`src/rtl/ext_tid_arb_ipa.sv`:
```
// External transaction-ID pool shared by the ext TX (write) and RX (read) request paths.
// Offers the lowest free ID each cycle to one requester (round-robin when both ask),
// tracks outstanding IDs in a free bitmap, frees IDs on completion and flags misuse.
module ext_tid_arb_ipa #(
  parameter int EXT_TID_WIDTH = 4,
  parameter int NB_TID        = 2**EXT_TID_WIDTH
) (
  input  logic                     clk_i,
  input  logic                     rst_i,
  input  logic                     tx_req_i,
  input  logic                     rx_req_i,
  output logic                     tx_valid_tid_o,
  output logic                     rx_valid_tid_o,
  output logic [EXT_TID_WIDTH-1:0] tid_o,
  input  logic                     tx_alloc_i,
  input  logic                     rx_alloc_i,
  input  logic                     tx_release_i,
  input  logic [EXT_TID_WIDTH-1:0] tx_res_tid_i,
  input  logic                     rx_release_i,
  input  logic [EXT_TID_WIDTH-1:0] rx_res_tid_i,
  output logic [EXT_TID_WIDTH:0]   outstanding_o,
  output logic                     idle_o,
  output logic                     err_o
);

  localparam int NB_MAX = 2**EXT_TID_WIDTH;
  localparam int CW     = EXT_TID_WIDTH + 1;
  localparam logic [CW-1:0] NB_LIM = CW'(NB_TID);

  // Bitmap with one bit set per usable ID; IDs at or above NB_TID stay permanently 0.
  function automatic logic [NB_MAX-1:0] pool_mask();
    logic [NB_MAX-1:0] m;
    m = '0;
    for (int i = 0; i < NB_TID; i++) m[i] = 1'b1;
    return m;
  endfunction

  localparam logic [NB_MAX-1:0] FREE_INIT = pool_mask();

  // Counter update clamped to the legal range 0..NB_TID so it can never wrap.
  function automatic logic [CW-1:0] sat_count(input logic [CW-1:0] cnt, input logic add,
                                              input logic sub_a, input logic sub_b);
    int s;
    s = int'(cnt) + int'(add) - int'(sub_a) - int'(sub_b);
    if (s < 0) s = 0;
    if (s > NB_TID) s = NB_TID;
    return CW'(s);
  endfunction

  logic [NB_MAX-1:0]        free_p0;
  logic                     rr_rx_p0;
  logic                     err_p0;
  logic [CW-1:0]            outstanding_p0;

  logic [EXT_TID_WIDTH-1:0] low_tid;
  logic                     pool_nonempty;
  logic                     tx_grant, rx_grant;
  logic                     tx_take, rx_take, alloc_bad;
  logic                     same_tid, tx_rel_ok, rx_rel_ok, rel_bad;
  logic [NB_MAX-1:0]        free_next;

  // Priority encoder: lowest-index free ID from the registered bitmap only.
  always_comb begin
    low_tid = '0;
    for (int i = NB_MAX - 1; i >= 0; i--) begin
      if (free_p0[i]) low_tid = EXT_TID_WIDTH'(i);
    end
  end

  assign pool_nonempty = |free_p0;
  assign tx_grant  = pool_nonempty & tx_req_i & (~rx_req_i | ~rr_rx_p0);
  assign rx_grant  = pool_nonempty & rx_req_i & (~tx_req_i |  rr_rx_p0);
  assign tx_take   = tx_alloc_i & tx_grant;
  assign rx_take   = rx_alloc_i & rx_grant;
  assign alloc_bad = (tx_alloc_i & ~tx_grant) | (rx_alloc_i & ~rx_grant);

  // A release is honoured only for an in-range ID that is currently allocated;
  // the same ID on both ports is freed once through the TX port.
  assign same_tid  = tx_release_i & rx_release_i & (tx_res_tid_i == rx_res_tid_i);
  assign tx_rel_ok = tx_release_i & ({1'b0, tx_res_tid_i} < NB_LIM) & ~free_p0[tx_res_tid_i];
  assign rx_rel_ok = rx_release_i & ~same_tid & ({1'b0, rx_res_tid_i} < NB_LIM)
                   & ~free_p0[rx_res_tid_i];
  assign rel_bad   = (tx_release_i & ~tx_rel_ok) | (rx_release_i & ~rx_rel_ok);

  // Next bitmap: clear the allocated ID, set the released ones (all distinct bits).
  always_comb begin
    free_next = free_p0;
    if (tx_take | rx_take) free_next[low_tid] = 1'b0;
    if (tx_rel_ok) free_next[tx_res_tid_i] = 1'b1;
    if (rx_rel_ok) free_next[rx_res_tid_i] = 1'b1;
  end

  // ---- stage p0: pool state, round-robin pointer, error flag, outstanding count ----
  always_ff @(posedge clk_i) begin
    if (rst_i) begin
      free_p0        <= FREE_INIT;
      rr_rx_p0       <= 1'b1;
      err_p0         <= 1'b0;
      outstanding_p0 <= '0;
    end else begin
      free_p0 <= free_next;
      if (tx_take)      rr_rx_p0 <= 1'b1;
      else if (rx_take) rr_rx_p0 <= 1'b0;
      if (alloc_bad | rel_bad) err_p0 <= 1'b1;
      outstanding_p0 <= sat_count(outstanding_p0, tx_take | rx_take, tx_rel_ok, rx_rel_ok);
    end
  end

  assign tx_valid_tid_o = tx_grant;
  assign rx_valid_tid_o = rx_grant;
  assign tid_o          = low_tid;
  assign outstanding_o  = outstanding_p0;
  assign idle_o         = (outstanding_p0 == '0);
  assign err_o          = err_p0;

endmodule

```
`config.mk`:
```
export PLATFORM = asap7
export DESIGN_NAME = ext_tid_arb_ipa
export DESIGN_NICKNAME = d
export VERILOG_FILES = /design/src/rtl/ext_tid_arb_ipa.sv
export SDC_FILE = /design/constraint.sdc
export NUM_CORES = 1
export LEC_CHECK = 0
export BUFFER_PORTS_ARGS = -buffer_cell BUFx2_ASAP7_75t_R
export CAP_MARGIN = 20
export CORE_MARGIN = 1
export CORE_UTILIZATION = 55
export CORNER = TC
export CTS_BUF_LIST = BUFx8_ASAP7_75t_R
export CTS_CLUSTER_DIAMETER = 40
export CTS_CLUSTER_SIZE = 28
export DETAILED_ROUTE_END_ITERATION = 7
export HOLD_SLACK_MARGIN = 15.0
export PLACE_DENSITY = 0.79
export SETUP_SLACK_MARGIN = 30.0
export SLEW_MARGIN = 15
export SYNTH_ARGS = -nofsm -noshare
export SYNTH_HDL_FRONTEND = slang
export SYNTH_SLANG_ARGS = --single-unit
```
`constraint.sdc`:
```
# times in ps, capacitances in fF
create_clock -name clk_i -period 600 [get_ports clk_i]
set_input_delay 120 -clock clk_i [delete_from_list [all_inputs] [get_ports clk_i]]
set_output_delay 120 -clock clk_i [all_outputs]
set_load 3 [all_outputs]
```
==> impl_results.md, run 1 <==
- Skew-Pair Late Insertion Delay: 46 ps
- RSZ-0062 raised after global routing: no
- Final Hold Fails: 0
- Wire length on M3: 410 um
- #FFs+latches synth: 23
- Max-cap violations: 0
- Die height: roughly 10 um
- Final instance area: ~38 um^2
- Die Wd: 9.88 um
- Total Wirelength: slightly below 800 um
- Worst path most repeated cell: XNOR2x2
- Cell Pwr Density: 5500 mW/mm^2
- Post-Place Cells: 390
- Leading area contributor after synthesis: DFFHQNx1
- WL M4: ~80 um
- Buffers added on ports: 28
- Fraction of layout cells with a size suffix above 1: 0.364
- Max stage delay cell, worst path: OR5x1
- CP arrival: 592 ps
- Leak pwr: 33.4 nW
- Core Region: 59.2 um^2
- Syn_nets: 330
- Row cnt: 28
- Area grow syn2layout: 9.98%
- Initial DRC Count: 104
- DR vias/cell: 7.46
- Fill cells: 344
- Resize count post-CTS: 0
- Slew Limit Fails: 0
- GRT Total Usage: 0.0959
- Hpwl dp: 616 um
- Slew margin rel.: 0.675
- Critical path class: input pin to register
- Min-Delay Path Class: register to register
- F_max: between 1500 and 2000 MHz
- Drt pass-1 iters: 6
- Tmin final: 557 ps
- Starting Density: 0.578
- Die area: just under 100 um^2
- Peak supply drop: 1.71 mV
- Fin crit share: 0.928
- Gr ovfl total: 0
- Setup bufs post-CTS: 0
- Vias in the first global route: between 2,000 and 3,000
- Number of diodes: 0
- Top cells by area, synth: DFFHQNx1, OA211x2, NAND2x1, AND3x1, INVx1
- Vias: about 2,900
- M2 WL: 267 um
- CP peak stage delay: 53 ps
- Layout net count: ~360
- RD Place Congestion: 0.571
- H-tree depth: 1
- Seq/Total Area, Yosys: 0.196
- Critical Path RT: 635 ps
- Placed inst area: 37.0 um^2
- Top cell type's share of synthesized area: 0.196
- Drt drc: 0
- Clock transition at path regs: 17 ps
- Mapped Area: around 34 um^2
- Status: finished clean
- TritonCTS Buffers: 3
- CP cell instances: BUFx2, NAND2x1, OA211x2, OR5x1, AND2x4, NAND2x2, XNOR2x2, NAND2x1, FAx1, XNOR2x2, XNOR2x2, AND4x2, AO21x1, AO21x2, AND5x2
- Setup ws final: between 40 and 50 ps
- Slew @ Worst Pin: between 100 and 150 ps
- CTS Hold Bufs: 0
- Global-route wire length before repair: 1230 um
- Hold Path Stages: 2
- Per-cell routed wire length: roughly 2 um
- Clock root cell: BUFx8
- Final total power: 207 uW
- Synth Instances: between 300 and 400
- Pre-CTS setup slack: -7.08 ps
- Io pins: 29
- Syn Area/Cell: 0.109 um^2
- Largest net degree at the start of global routing: 25
- Ys Warns: 1
- CTS tree: done
- Final setup TNS: 0 ps
- Synth cell types: 36
- Startpoint Class: input pin
- Clock skew: about 2.0 ps
- Setup violators final: 0
- CP max FO: 19
- Crit. End Element: register
- Deepest clock path buffer count: 2
- R2R depth: 12
- Clock Sinks: 23
- Non-filler cells in the finished layout: 394
- Antenna Nets Post-Route: 0
[metal layers]
| layer | GRT usage | up-vias | part of all wire |
|---|---|---|---|
| M2 | 0.211 | 1579 | 0.34 |
| M5 | 0.0172 | 0 | 0.022 |
| M6 | 0 | 0 | 0 |
| M3 | 0.211 | 186 | 0.53 |
| M7 | 0 | - | 0 |
| M1 | - | 1152 | - |
| M4 | 0.0186 | 23 | 0.10 |
[cell families (layout without fill, tap and decap cells)]
logic type / after synthesis / after routing / share of synthesized area
flip-flops: 23 / 23 / 0.196
AND/OR/NAND/NOR: 128 / 128 / 0.354
XOR/XNOR: 10 / 10 / 0.0478
adder cells (fa/ha/maj): 1 / 1 / 0.00597
buffers and inverters: 66 / 91 / 0.121
AO/OA/AOI/OAI: 85 / 85 / 0.275
[metrics by stage]
step                utilization  hold WS (ps)
detailed placement        0.625          83.1
global placement          0.625          82.6
floorplan                     -          75.3
global route              0.635          87.4
CTS                       0.635          84.1
finish                    0.635          85.4
[cell type report]
| type | instances | area (um^2) | share of cell area |
|---|---|---|---|
| multi-input combinational | 224 | 23.5 | 0.624 |
| clock buffer | 3 | 0.525 | 0.0140 |
| tap | 56 | 1.63 | 0.0434 |
| clock inverter | 1 | 0.0583 | 0.00155 |
| timing repair buffer | 39 | 3.00 | 0.0799 |
| inverter | 48 | 2.20 | 0.0585 |
| sequential | 23 | 6.71 | 0.178 |
[final timing paths]
kind                        start                to  slack, ps
hold / removal         free_p0[8]        free_p0[8]         85
setup / recovery  tx_res_tid_i[1]  outstanding_o[1]         43
setup reg to reg       free_p0[2]  outstanding_o[1]         69
hold reg to reg        free_p0[8]        free_p0[8]         85
[layout by cell type (no fill, tap or decap)]
cell type  Yosys  routed
NAND2x1       31      30
OR3x2          3       3
AND2x2         8       7
OA21x2        12      12
FAx1           1       1
AND2x4         0       1
AND4x2         7       7
AO211x2        1       1
DFFHQNx1      23      23
NAND2x2        0       1
OAI21x1        2       2
AND5x2         1       1
NOR2x1         8       8
OR5x1          2       2
OA222x2        1       1
OR4x1         10      10
AO221x1        5       5
BUFx8          1       3
OR2x4          3       3
OA22x2         1       1
XNOR2x2        8       8
XNOR2x1        2       2
AND3x1        24      24
AND3x2         1       1
BUFx3          2      11
AO21x1        22      22
INVx6          1       1
OR3x1         17      17
AND4x1        11      11
INVx1         46      45
OR2x2          2       2
AOI21x1       13      13
OA211x2       25      25
AO21x2         3       3
BUFx2          7      28
INVx2          1       3
[where the power goes]
group	internal [mW]	switching [mW]
clock	0.0175	0.0156
sequential	0.0542	0.00722
combinational	0.0583	0.0538
total	0.130	0.0766
[synth_stat cells, drive strengths merged]
cell	n
AND2	8
AND3	25
AND4	18
AND5	1
AO21	25
AO211	1
AO221	5
AOI21	13
BUF	18
DFFHQN	23
FA	1
INV	48
NAND2	31
NOR2	8
OA21	12
OA211	25
OA22	1
OA222	1
OAI21	2
OR2	5
OR3	20
OR4	10
OR5	2
XNOR2	10
[critical path, delay by kind of cell]
family | cells | cell delay [ps]
compound gates | 3 | 84
simple gates | 7 | 198
xor+xnor | 3 | 101
buf+inv | 1 | 45
fa+ha+maj | 1 | 39
[sequential cells by signal (all words and copies together) (netlist names)]
signal / flops
err_o: 1
free_p0: 16
rr_rx_p0: 1
outstanding_o: 5
Power figures use the tool's default switching activity.
==> run 2: changes to the inputs <==
- CELL_PAD_IN_SITES_DETAIL_PLACEMENT: default -> 1
- CELL_PAD_IN_SITES_GLOBAL_PLACEMENT: default -> 2
- CORE_UTILIZATION: 55 -> 34
- PLACE_DENSITY: 0.79 -> default
- PLACE_DENSITY_LB_ADDON: default -> 0.1
==> run 2 against run 1 <==
Maximum frequency rose by 1.2%. Clock skew rose by 0.31 ps. Routed wire length rose by 17%. Critical path depth did not move. Utilization fell by 24 points. Register-to-register slack improved by 12 ps. First-iteration DRC count fell by 43%. Die area rose by 48%. Total power barely moved. Sequential cell count did not move. Non-clock buffer count rose by 4. Worst setup slack improved by 6.5 ps. Largest power group unchanged.
==> impl_results.md, run 2 (synthesized netlist as in run 1, its figures left out) <==
- Worst reg2reg path startpoint: free_p0[3]
- Commonest non-fill, non-tap cell in the layout: INVx1
- CP cell instances: BUFx2, NAND2x1, OA211x2, OR5x1, AND2x4, NAND2x2, XNOR2x2, NAND2x1, FAx1, XNOR2x2, XNOR2x2, AND4x2, AO21x1, AO21x2, AND5x2
- Buffers added on ports: 28
- Final total power: 207 uW
- Gr ovfl total: 0
- CP max FO: 19
- Fraction of layout cells with a size suffix above 1: 0.371
- Initial DRC Count: 59
- Grt peak-use layer: M2
- TritonCTS Buffers: 3
- Tmin final: 551 ps
- Total Wirelength: 906 um
- Number of flip-flops in the largest register: 16
- CTS tree: done
- Clock transition at path regs: 18 ps
- Min-Delay Path Class: register to register
- Reg2reg end: outstanding_o[1]
- Layout net count: 360
- Fin crit share: 0.918
- Starting Density: 0.352
- Setup crit start: tx_res_tid_i[1]
- Global-route wire length before repair: 1420 um
- Max stage delay cell, worst path: OR5x1
- RSZ-0062 raised after global routing: no
- Row cnt: 36
- Vias: 2,935
- Critical Path RT: between 600 and 700 ps
- Die area: 145 um^2
- Largest net degree at the start of global routing: 20
- DR vias/cell: between 7 and 8
- Io pins: 29
- Drt drc: 0
- Skew-Pair Late Insertion Delay: 47 ps
- Core Region: a little under 100 um^2
- Worst R2R Setup Slack: 81 ps
- Commonest non-fill, non-tap cells in the layout: INVx1, NAND2x1, BUFx2
- CP peak stage delay: 55 ps
- Startpoint Class: input pin
- M3 usage: 0.157
- Slew Limit Fails: 0
- Drt pass-1 iters: 4
- Final Hold Fails: 0
- Fill cells: between 600 and 700
- RD Place Congestion: 0.536
- Most flops, register: free_p0
- GRT M2 Usage: 0.176
- Crit path to: outstanding_o[1]
- Resize count post-CTS: 0
- GRT Total Usage: 0.0753
- F_max: 1820 MHz
- Non-filler cells in the finished layout: 414
- Setup bufs post-CTS: 0
- Placed inst area: 37.8 um^2
- Per-cell routed wire length: 2.19 um
- Slew margin rel.: 0.752
- Hpwl dp: ~730 um
- Slew @ Worst Pin: 79.3 ps
- H-tree depth: 1
- Deepest clock path buffer count: 2
- R2R depth: 12
- Setup ws final: 49.4 ps
- Clock skew: about 2.3 ps
- Peak supply drop: about 2.4 mV
- Max-cap violations: 0
- Status: finished clean
- CTS Hold Bufs: 0
- Antenna Nets Post-Route: 0
- Critical path class: input pin to register
- Clock root cell: BUFx8
- Worst path most repeated cell: XNOR2x2
- Area grow syn2layout: 12.4%
- Final instance area: 38.4 um^2
- Setup violators final: 0
- Cell Pwr Density: 5380 mW/mm^2
- Vias in the first global route: 2,745
- CP arrival: 586 ps
- Leak pwr: 33.9 nW
- Die height: ~12 um
- Pre-CTS setup slack: -6.48 ps
- GR Layer Usage M4: 0.0155
- Die Wd: 12.0 um
- Clock Sinks: 23
- Crit. End Element: register
- Post-Place Cells: 410
- Number of diodes: 0
[run 2: worst min path at each step]
stage                    start    endpoint  cells past startpoint
detailed placement    rr_rx_p0    rr_rx_p0                      2
global route        free_p0[8]  free_p0[8]                      2
floorplan           free_p0[8]  free_p0[8]                      2
finish                rr_rx_p0    rr_rx_p0                      2
CTS                   rr_rx_p0    rr_rx_p0                      2
global placement      rr_rx_p0    rr_rx_p0                      2
[run 2: layout make-up]
type                    count  area [um^2]  area share
multi-input cells         224         23.5       0.611
flip-flops and latches     23         6.71       0.175
repair buffers             43         3.35      0.0873
inverters                  48         2.20      0.0573
well taps                  72         2.10      0.0546
clock buffers               3        0.525      0.0137
clock inverters             1       0.0583     0.00152
[run 2: worst max-delay path: cells and delay by family]
family,cells,cell delay (ps)
simple gates,7,198
xor+xnor,3,100
compound gates,3,82
buf+inv,1,43
fa+ha+maj,1,38
[run 2: where the power goes]
group          total (mW)  switching [mW]  internal [mW]
logic               0.112          0.0525         0.0592
registers          0.0617         0.00745         0.0542
clock network      0.0334          0.0159         0.0175
total               0.207          0.0758          0.131
[run 2: per-stage QoR]
stage               hold slack [ps]  setup TNS, ps  utilization
floorplan                      75.3              0            -
global placement               84.7          -1.03        0.390
detailed placement             84.6          -18.5        0.390
CTS                            85.0              0        0.396
global route                   89.5              0        0.396
finish                         84.1              0        0.396
[run 2: routing by layer]
metal,vias up,wire length [um]
M4,26,50
M7,-,0
M6,0,0
M3,128,452
M5,0,25
M1,1160,-
M2,1621,378
